`src/rtl/unary_pkg.sv`:
```
// Shared state encoding, default frame/drain lengths and sizing helpers
// for the unary pair streamer.
package unary_pkg;

    typedef enum logic [1:0] {
        IDLE   = 2'd0,
        STREAM = 2'd1,
        DRAIN  = 2'd2
    } state_t;

    localparam int unsigned FRAME_LEN_DEF = 19;
    localparam int unsigned DRAIN_LEN_DEF = 20;

    function automatic int unsigned clog2(input int unsigned n);
        int unsigned res;
        int unsigned pow;
        res = 0;
        pow = 1;
        while (pow < n) begin
            pow = pow << 1;
            res = res + 1;
        end
        // a counter always needs at least one bit
        if (res == 0) res = 1;
        return res;
    endfunction

    function automatic int unsigned max_u(input int unsigned a, input int unsigned b);
        return (a > b) ? a : b;
    endfunction

endpackage

```
`src/rtl/unary_therm_bit.sv`:
```
// One thermometer-code lane: registers (count < value) while enabled,
// so the lane bit lines up with the registered frame counter.
module unary_therm_bit
    import unary_pkg::*;
#(
    parameter int unsigned CW = 5,
    parameter int unsigned W  = 5
) (
    input  logic          i_clk,
    input  logic          i_rst,
    input  logic          i_en,
    input  logic [CW-1:0] i_cnt,
    input  logic [W-1:0]  i_val,
    output logic          o_bit
);

    logic [CW-1:0] w_val_ext;
    logic          r_bit;

    // i_val is already clipped to the frame length, which always fits in CW bits
    assign w_val_ext = CW'(i_val);

    always_ff @(posedge i_clk or posedge i_rst) begin
        if (i_rst) begin
            r_bit <= 1'b0;
        end else begin
            r_bit <= i_en && (i_cnt < w_val_ext);
        end
    end

    assign o_bit = r_bit;

endmodule

```
`src/rtl/unary_pair_streamer.sv`:
```
// Accepts an operand pair and streams both as thermometer-coded frames,
// then runs a drain phase so the downstream unary adder can shift out.
//
// state  | meaning
// IDLE   | ready for an operand pair, adder disabled
// STREAM | emitting frame bit k = counter, adder in read/accumulate mode
// DRAIN  | adder enabled in write mode, streams forced low
module unary_pair_streamer
    import unary_pkg::*;
#(
    parameter int unsigned W         = 5,
    parameter int unsigned FRAME_LEN = FRAME_LEN_DEF,
    parameter int unsigned DRAIN_LEN = DRAIN_LEN_DEF
) (
    input  logic         clk,
    input  logic         rst,
    input  logic         in_valid,
    output logic         in_ready,
    input  logic [W-1:0] val_a,
    input  logic [W-1:0] val_b,
    input  logic         flush,
    output logic         a_out,
    output logic         b_out,
    output logic         en_out,
    output logic         rw_out,
    output logic         sat_a,
    output logic         sat_b,
    output logic         done
);

    localparam int unsigned   CW         = clog2(max_u(FRAME_LEN, DRAIN_LEN) + 1);
    localparam logic [CW-1:0] FRAME_LAST = CW'(FRAME_LEN - 1);
    localparam logic [CW-1:0] DRAIN_LAST = CW'(DRAIN_LEN - 1);

    state_t        r_state;
    state_t        w_state_nxt;
    logic [CW-1:0] r_cnt;
    logic [CW-1:0] w_cnt_nxt;
    logic [W-1:0]  r_ca;
    logic [W-1:0]  r_cb;
    logic [W-1:0]  w_ca_nxt;
    logic [W-1:0]  w_cb_nxt;
    logic          r_sat_a;
    logic          r_sat_b;
    logic          w_sat_a_nxt;
    logic          w_sat_b_nxt;
    logic          r_in_ready;
    logic          r_en;
    logic          r_rw;
    logic          r_done;
    logic          w_accept;
    logic          w_stream_nxt;
    logic          w_en_nxt;
    logic          w_rw_nxt;
    logic          w_rdy_nxt;
    logic          w_done_nxt;
    logic          w_a_bit;
    logic          w_b_bit;

    function automatic logic [W-1:0] clip(input logic [W-1:0] v);
        return (32'(v) > FRAME_LEN) ? W'(FRAME_LEN) : v;
    endfunction

    // flush beats a simultaneous handshake
    assign w_accept = in_valid && r_in_ready && (r_state == IDLE) && !flush;

    always_ff @(posedge clk or posedge rst) begin
        if (rst) begin
            r_state    <= IDLE;
            r_cnt      <= '0;
            r_ca       <= '0;
            r_cb       <= '0;
            r_sat_a    <= 1'b0;
            r_sat_b    <= 1'b0;
            r_in_ready <= 1'b0;
            r_en       <= 1'b0;
            r_rw       <= 1'b0;
            r_done     <= 1'b0;
        end else begin
            r_state    <= w_state_nxt;
            r_cnt      <= w_cnt_nxt;
            r_ca       <= w_ca_nxt;
            r_cb       <= w_cb_nxt;
            r_sat_a    <= w_sat_a_nxt;
            r_sat_b    <= w_sat_b_nxt;
            r_in_ready <= w_rdy_nxt;
            r_en       <= w_en_nxt;
            r_rw       <= w_rw_nxt;
            r_done     <= w_done_nxt;
        end
    end

    always_comb begin
        w_state_nxt = r_state;
        w_cnt_nxt   = r_cnt;
        w_ca_nxt    = r_ca;
        w_cb_nxt    = r_cb;
        w_sat_a_nxt = r_sat_a;
        w_sat_b_nxt = r_sat_b;
        if (flush) begin
            w_state_nxt = IDLE;
            w_cnt_nxt   = '0;
        end else begin
            case (r_state)
                IDLE: begin
                    if (w_accept) begin
                        w_state_nxt = STREAM;
                        w_cnt_nxt   = '0;
                        w_ca_nxt    = clip(val_a);
                        w_cb_nxt    = clip(val_b);
                        w_sat_a_nxt = (32'(val_a) > FRAME_LEN);
                        w_sat_b_nxt = (32'(val_b) > FRAME_LEN);
                    end
                end
                STREAM: begin
                    if (r_cnt == FRAME_LAST) begin
                        w_state_nxt = DRAIN;
                        w_cnt_nxt   = '0;
                    end else begin
                        w_cnt_nxt = r_cnt + CW'(1);
                    end
                end
                DRAIN: begin
                    if (r_cnt == DRAIN_LAST) begin
                        w_state_nxt = IDLE;
                        w_cnt_nxt   = '0;
                    end else begin
                        w_cnt_nxt = r_cnt + CW'(1);
                    end
                end
                default: begin
                    w_state_nxt = IDLE;
                    w_cnt_nxt   = '0;
                end
            endcase
        end
    end

    // outputs are decoded from the next state so they register in step with it
    always_comb begin
        w_stream_nxt = (w_state_nxt == STREAM);
        w_en_nxt     = (w_state_nxt != IDLE);
        w_rw_nxt     = (w_state_nxt == DRAIN);
        w_rdy_nxt    = (w_state_nxt == IDLE);
        w_done_nxt   = !flush && (r_state == DRAIN) && (r_cnt == DRAIN_LAST);
    end

    unary_therm_bit #(.CW(CW), .W(W)) u_therm_a (
        .i_clk (clk),
        .i_rst (rst),
        .i_en  (w_stream_nxt),
        .i_cnt (w_cnt_nxt),
        .i_val (w_ca_nxt),
        .o_bit (w_a_bit)
    );

    unary_therm_bit #(.CW(CW), .W(W)) u_therm_b (
        .i_clk (clk),
        .i_rst (rst),
        .i_en  (w_stream_nxt),
        .i_cnt (w_cnt_nxt),
        .i_val (w_cb_nxt),
        .o_bit (w_b_bit)
    );

    assign in_ready = r_in_ready;
    assign a_out    = w_a_bit;
    assign b_out    = w_b_bit;
    assign en_out   = r_en;
    assign rw_out   = r_rw;
    assign sat_a    = r_sat_a;
    assign sat_b    = r_sat_b;
    assign done     = r_done;

endmodule

```
`config.mk`:
```
export PLATFORM = ihp-sg13g2
export DESIGN_NAME = unary_pair_streamer
export DESIGN_NICKNAME = d
export VERILOG_FILES = /design/src/rtl/unary_pkg.sv /design/src/rtl/unary_therm_bit.sv /design/src/rtl/unary_pair_streamer.sv
export SDC_FILE = /design/constraint.sdc
export NUM_CORES = 1
export LEC_CHECK = 0
export BUFFER_PORTS_ARGS = -buffer_cell sg13g2_buf_2
export CORE_MARGIN = 20
export CORE_UTILIZATION = 50
export DETAILED_ROUTE_END_ITERATION = 12
export PLACE_DENSITY = 0.7
export SLEW_MARGIN = 20
export SYNTH_ARGS = -nofsm -noshare
export SYNTH_HDL_FRONTEND = slang
export SYNTH_HIERARCHICAL = 1
export SYNTH_SLANG_ARGS = --single-unit
```
`constraint.sdc`:
```
create_clock -name clk -period 2 [get_ports clk]
set_clock_uncertainty 0.15 [all_clocks]
set_input_delay 0.4 -clock clk [delete_from_list [all_inputs] [get_ports clk]]
set_output_delay 0.4 -clock clk [all_outputs]
set_load 0.05 [all_outputs]
```
==> results of run 1 <==
[metal layers]
metal / global-route usage / share of wire / up-vias
Metal5: 0 / 0 / -
Metal1: - / - / 582
Metal4: 0 / 0.023 / 0
Metal3: 0.0750 / 0.43 / 19
Metal2: 0.137 / 0.55 / 488
[state kept, by name, indices dropped and copies added (netlist names)]
register / flops
sat_a: 1
en_out: 1
in_ready: 1
r_cnt: 5
sat_b: 1
rw_out: 1
u_therm_b/o_bit: 1
done: 1
r_state: 1
u_therm_a/o_bit: 1
r_ca: 5
r_cb: 5
[logic make-up (layout without fill, tap and decap cells)]
family                 after synthesis  in the layout  synth area share
AO/OA/AOI/OAI                       35             35             0.142
flip-flops                          24             24             0.502
AND/OR/NAND/NOR                     68             68             0.276
XOR/XNOR                             3              3            0.0186
buffers and inverters               14             46            0.0449
multiplexers                         2              2            0.0170
[power by group through the flow]
stage	Sequential [mW]	Combinational (mW)	Clock (mW)
floorplan	0.846	0.150	0
global placement	0.803	0.261	0
detailed placement	0.805	0.266	0
CTS	0.793	0.268	0.149
global route	0.797	0.295	0.167
finish	0.793	0.266	0.143
[per-stage QoR]
step	setup slack [ns]	instances	hold slack [ns]	instance area, um2
finish	0.323	178	0.141	2600
global placement	0.267	173	0.122	2560
global route	0.149	178	0.163	2600
CTS	0.308	178	0.144	2600
detailed placement	0.195	173	0.125	2560
floorplan	0.514	146	0.116	2340
[cells in the final DEF (no fill, tap or decap), types with 2 or more instances in the layout]
master	n
sg13g2_buf_2	27
sg13g2_dfrbpq_1	24
sg13g2_o21ai_1	21
sg13g2_nand2_1	17
sg13g2_nor2b_1	11
sg13g2_inv_1	10
sg13g2_buf_1	9
sg13g2_nand2b_1	7
sg13g2_a22oi_1	7
sg13g2_nand3_1	6
sg13g2_a21oi_1	6
sg13g2_nand3b_1	6
sg13g2_and2_1	4
sg13g2_nor2b_2	3
sg13g2_xnor2_1	3
sg13g2_nor3_1	3
sg13g2_nor2_1	3
sg13g2_nor3_2	2
sg13g2_nand4_1	2
sg13g2_mux2_2	2
sg13g2_nand2b_2	2
[final timing paths]
path,endpoint,cells after the start
setup reg to reg,u_therm_a/o_bit,8
setup / recovery,u_therm_a/o_bit,8
hold reg to reg,sat_a,2
hold / removal,sat_a,2
max in group asynchronous,r_ca[0],3
min in group asynchronous,u_therm_a/o_bit,2
[layout make-up]
| type | count | area share |
|---|---|---|
| clock buffers | 5 | 0.0174 |
| flip-flops and latches | 24 | 0.452 |
| inverters | 10 | 0.0209 |
| repair buffers | 31 | 0.102 |
| multi-input cells | 108 | 0.408 |
[worst max-delay path: cells and delay by family, from the launching register on]
| kind | cells | cell delay (ns) |
|---|---|---|
| flip-flops | 1 | 0.27 |
| AO/OA/AOI/OAI | 3 | 0.43 |
| AND/OR/NAND/NOR | 4 | 0.52 |
| XOR/XNOR | 1 | 0.17 |
==> summary by stage, run 1 <==
Outcome
The flow ran to the end, and the final reports show no timing, DRC or antenna violations.

GRT
The first global-routing pass estimated 6700 um of wire. The via count of the first global-routing pass is 1108. After global routing the overflow that remains totals 0. The number of antenna violations at the first check in global routing is 0. The largest net degree at the start of global routing is 9. The global-route usage over all layers is 0.0509.

Detailed routing
The final route contains 1089 vias. The first-pass detailed-route iteration total is 4. The sum of Metal3 wire segment lengths after detailed routing is 1780 um.

The DRC marker count from the first detailed-route iteration is 92. The detailed-route wire length is 4160 um. The total length of routed Metal4 wires is 97 um.

The wire length per cell is 23.4 um. The length of routed wiring on Metal2 is 2280 um. After detailed routing, the number of vias per cell comes to 6.12. For this run, design rule violations remaining after detail routing come to 0.

The count of nets left with antenna violations once routing finished came out at 0.

STA
Timing would allow up to 596 MHz. The max-fanout violation count is 0. The setup-violating endpoint count in the final report is 0. The worst path needs 1.68 ns of the cycle, external delays included. For the final routed database, the setup TNS stands at 0 ns. Measured against its own limit, the worst slew margin works out to 0.864. The max-slew violation count came to 0.

Setup repair after global routing left no endpoint under its margin. Dividing the final minimum period by the clock period gives 0.838. The final hold violation count came to 0. For the pin with the worst max-slew slack, the measured transition is 0.340 ns.

Clock tree
Hold repair after CTS inserted 0 buffers. The clock tree buffer depth is 2. The tree is rooted in a sg13g2_buf_2.

Gates resized during post-CTS repair numbered 0. After clock tree synthesis, the clock-pin slew on the worst setup and hold paths is 0.07 ns. At the later pin of the worst-skew pair, clock insertion delay measures 0.20 ns.

The total clock buffers created by CTS is 5. The TritonCTS clock tree is built. After clock tree synthesis, the setup repair step added 0 buffers. The count of H-tree levels built during CTS is 2. The tree built by TritonCTS fans out to 24 sinks.

Pwr
The internal power of the cells totals 0.918 mW. The switching power of the nets is 0.284 mW. The power per cell area is 462 nW/um2.

Of the total power, the share spent switching nets is 0.236. The sequential share of power is 0.660. IR analysis of the VDD net gives a maximum drop of 6120 uV. The leakage power summed over all cells is 122 nW. The combinational cell fraction of total power is 0.221. The total power of the final layout is 1.20 mW.

The clock power share is 0.119.

Die
The tap cell count is 0. The initial utilization of the core area, before any placement, comes to 0.535. The number of standard-cell rows in the floorplan is 17. The die outline width is 108 um. The die covers 11800 um2.

Measured along the y axis, the die boundary spans 108 um. The area of the core is 4380 um2. The total I/O pin count is 22.

Logic synthesis
The count of synthesis-stage warnings from yosys is 5. The gate count of the mapped netlist is 146. Ranked by total cell area, the synthesized netlist is headed by sg13g2_dfrbpq_1 50%, sg13g2_o21ai_1 8.1%, sg13g2_nand2_1 5.3%, sg13g2_nor2b_1 4.3%, sg13g2_nand3b_1 3.3%. The biggest area contributor in the post-synthesis netlist is sg13g2_dfrbpq_1. By count the netlist is led by 24 x sg13g2_dfrbpq_1, 21 x sg13g2_o21ai_1, 17 x sg13g2_nand2_1. Counting every net in the synthesized netlist gives 160. The number of distinct library cell variants in the gate-level netlist after synthesis is 24.

The post-synthesis instance area is 2340 um2. The number of flip-flops and latches in the synthesized netlist is 24. In this run the mean area of a mapped cell was 16.1 um2. The share of synthesized area in the top cell type comes to 0.502.

The most numerous cell in the Yosys netlist is sg13g2_dfrbpq_1. The primary flip-flop cell chosen by synthesis mapping is sg13g2_dfrbpq_1. The proportion of synthesized chip area in sequential cells is 0.502.

Setup path
At the worst endpoint, the arrival time is 1.58 ns. The cell that appears most often on the critical path is sg13g2_a22oi_1. The critical path goes through xnor2_1, nor2_1, a22oi_1, o21ai_1, nand2b_1, nand3_1, a22oi_1, nand3b_1. The largest single stage delay on the critical path is 0.27 ns. The source of the worst register-to-register timing path is rw_out. The worst setup path is of the flip-flop to flip-flop kind.

The setup check on the worst reg-to-reg path leaves a slack of 0.32 ns. The endpoint required time on the critical path is 1.90 ns. The kind of start point of the critical path is a flip-flop. For this design, the slowest cell found on the critical path is sg13g2_dfrbpq_1. Tracing the worst setup path back leads to its startpoint at rw_out. In this run the worst path has a maximum fanout of 7. The worst setup path is captured at a flip-flop.

Min path
The path type of the worst min-delay path is flip-flop to flip-flop. The startpoint identified for the worst hold timing path is sat_a.

Layout
For this run, the share of the core covered by cells in the final layout is 0.594. The fraction of layout instances using a drive strength above 1 is 0.208. The combined flip-flop and latch cell area is 1180 um2. The area growth from synthesis to layout is 11.1%. The area of combinational cells with multiple inputs is 1060 um2. The number of diodes added for antenna fixing is 0. The post-layout net count is 194. Counting the fill cells in the layout gives 243.

Placement
The wire-length estimate of the detail-placed layout is 3230 um. The global placer's final weighted congestion is 0.515. The count of buffers added on input and output ports is 21.

Flow run
Max-cap violations in this run came to 0.
Note: power is estimated with default switching activity, not from simulation.
==> run 2, diff against run 1 <==
--- a/config.mk
+++ b/config.mk
@@ -9,7 +9,7 @@
 export CORE_MARGIN = 20
 export CORE_UTILIZATION = 50
 export DETAILED_ROUTE_END_ITERATION = 12
-export PLACE_DENSITY = 0.7
+export PLACE_DENSITY = 0.73
 export SLEW_MARGIN = 20
 export SYNTH_ARGS = -nofsm -noshare
 export SYNTH_HDL_FRONTEND = slang
==> constraint.sdc (replaced) <==
create_clock -name clk -period 1.5 [get_ports clk]
set_clock_uncertainty 0.15 [all_clocks]
set_input_delay 0.3 -clock clk [delete_from_list [all_inputs] [get_ports clk]]
set_output_delay 0.3 -clock clk [all_outputs]
set_load 0.05 [all_outputs]
==> summary by stage, run 2 (synthesis gave the netlist of run 1 again) <==
STA
The max-fanout violation count is 0. The max-slew violation count is 0. The final hold slack is 0.143 ns. Setup repair after global routing could not meet its margin everywhere. The measured slew at the worst slew-check pin is 0.226 ns. The final hold violation count is 0.

Counting I/O delays and the setup requirement, the final critical path takes 1.49 ns. Of the available clock period, the critical path in the final layout requires 0.994. The maximum clock frequency is 671 MHz.

The setup-violating endpoint count in the final report is 0. The worst pin sits at a relative slew slack of 0.910.

Placement
The number of buffers inserted by port buffering is 21. After detailed placement, the total cell area comes to 2680 um2. The detailed placer's ending HPWL is 3630 um. The global placer's final weighted congestion is 0.531.

Die
The area of the core is 4380 um2. The floorplan step defined a die boundary enclosing 11800 um2. The floorplan step set the die width to 108 um. The total I/O pin count is 22.

The chip height is 108 um. The tap cell count is 0. The effective utilization at floorplan is 0.535. The initialized floorplan defines 17 standard-cell rows.

Setup path
In this run the critical register-to-register path is launched from r_state[0]. The endpoint class of the critical path is a flip-flop. In this run the worst path has a maximum fanout of 6.

By startpoint and endpoint, the worst setup path is classified as flip-flop to flip-flop. The kind of start point of the critical path is a flip-flop. The capturing element of the worst setup path is u_therm_b/o_bit. For the worst setup path, the data arrival time is 1.42 ns. Across all register-to-register paths, the minimum setup slack is 0.009 ns.

Tracing the worst setup path back leads to its startpoint at r_state[0]. The endpoint of the worst-slack reg-to-reg timing path is u_therm_b/o_bit. Data on the critical path is required at its endpoint by 1.43 ns.

Counting cells, the worst reg-to-reg path comes to 10.

Layout
The library cell used most frequently in the layout, excluding fill and tap cells, is sg13g2_buf_2. The fraction of layout instances using a drive strength above 1 is 0.266. The top cell types in the final layout, fill and taps aside, are 33 x sg13g2_buf_2, 26 x sg13g2_buf_1, 21 x sg13g2_o21ai_1, 21 x sg13g2_dfrbpq_1, 16 x sg13g2_nand2_1.

The number of antenna diodes in the final layout is 0. From synthesis to final layout, the design area changed by 21.7%. The area of all placed cells without fillers is 2850 um2. The largest registers in the layout are r_ca x5, r_cb x5, r_cnt x5. The post-layout net count is 219.

Clock tree
In this run the clock root is driven by a sg13g2_buf_2. After clock tree synthesis, the clock-pin slew on the worst setup and hold paths is 0.07 ns. The number of clock buffers added by TritonCTS is 5. Counting every sink on the clock net gives 24. The clock tree synthesis step divided the H-tree into 2 levels. TritonCTS built the clock tree. No sink is reached through more buffers than the 2 on the longest clock path.

The clock latency on the worst-skew pair is 0.20 ns.

GRT
The wire length of the first global-routing pass is 7240 um. The global-route usage over all layers is 0.0546. The largest net degree at the start of global routing is 9.

The residual overflow from global routing is 0. The number of antenna violations at the first check in global routing is 0. The via count of the first global-routing pass came to 1179.

Pwr
Dividing total power by cell area gives a power density of 582 nW/um2. The worst-case IR drop observed on VDD is 3620 uV. Of the total power, combinational logic draws 0.245.

After layout, the design draws a total of 1.66 mW. Internal power comes to 1.25 mW. In this run the power spent charging and discharging nets is 0.406 mW. The clock power share is 0.116.

The fraction of power spent switching nets is 0.245. For this design the static power due to leakage is 111 nW. The sequential share of power is 0.640.

Outcome
The run finished with clean final reports.

Min path
The startpoint identified for the worst hold timing path is sat_b. The path type of the worst min-delay path is flip-flop to flip-flop.

Flow run
The number of max-cap violations is 0.

Detailed routing
The number of vias per cell is 6.19. Dividing the detail-routed wire length by the instance count gives 23.5 um. For this block, the initial DRC count from the detailed router was 97. The first-pass detailed-route iteration total is 4. The number of nets with antenna violations after detailed routing is 0. The detailed router placed 1257 vias in this run.

For this run, design rule violations remaining after detail routing come to 0. The detailed-route wire length is 4770 um.
## run 2: cell count changes in the layout (fill, tap and decap cells not counted), moves of 2 or more
cell             delta
sg13g2_nor3_1       -2
sg13g2_dfrbpq_2     +3
sg13g2_buf_2        +6
sg13g2_dfrbpq_1     -3
sg13g2_buf_1       +17
sg13g2_nor3_2       +2
sg13g2_buf_4        +2
## run 2: repair_timing
action	4_1_cts	5_1_grt
pin swaps	2	9
setup buffers	2	9
resized for setup	0	12
endpoints found under the setup margin	1	2
hold buffers	0	0
## run 2: metal layers
metal   wire (um)  global-route usage
Metal3       2120              0.0875
Metal2       2550               0.137
Metal4        103                   0
Metal5          0                   0
## run 2: cell type report
| type | count | area (um2) |
|---|---|---|
| clock buffers | 5 | 45.4 |
| fillers | 221 | 1530 |
| inverters | 10 | 54.4 |
| multi-input cells | 108 | 1100 |
| flip-flops and latches | 24 | 1180 |
| repair buffers | 56 | 472 |
## run 2: worst min path at each step
stage,end,slack [ns],cells after the start
global route,u_therm_b/o_bit,0.14,2
global placement,sat_b,0.12,2
CTS,sat_b,0.15,2
floorplan,r_ca[0],0.12,2
detailed placement,sat_b,0.13,2
finish,sat_b,0.14,2
## run 2: per-stage QoR
stage	setup TNS, ns	std cells	util	setup WS (ns)
after detailed placement	-0.0725	187	0.611	-0.0401
after global placement	-0.0745	187	0.611	-0.0542
after global routing	-0.110	203	0.651	-0.0594
after floorplan	0	146	-	0.0144
after CTS	0	194	0.626	0.00215
final	0	203	0.651	0.00911
## run 2: power groups by stage
stage	combinational, mW	clock [mW]	sequential (mW)
3_3_place_gp	0.369	0	1.07
6_report	0.406	0.192	1.06
2_1_floorplan	0.200	0	1.13
4_1_cts	0.384	0.196	1.06
5_1_grt	0.443	0.219	1.07
3_5_place_dp	0.379	0	1.07
## run 2: worst max-delay path: stages (launching register included)
cell,delay (ns)
sg13g2_dfrbpq_2,0.23
sg13g2_xnor2_1,0.15
sg13g2_buf_2,0.11
sg13g2_nor4_2,0.12
sg13g2_o21ai_1,0.09
sg13g2_o21ai_1,0.06
sg13g2_buf_2,0.13
sg13g2_nand2b_1,0.10
sg13g2_nand3_1,0.07
sg13g2_a22oi_1,0.06
sg13g2_nand3b_1,0.11
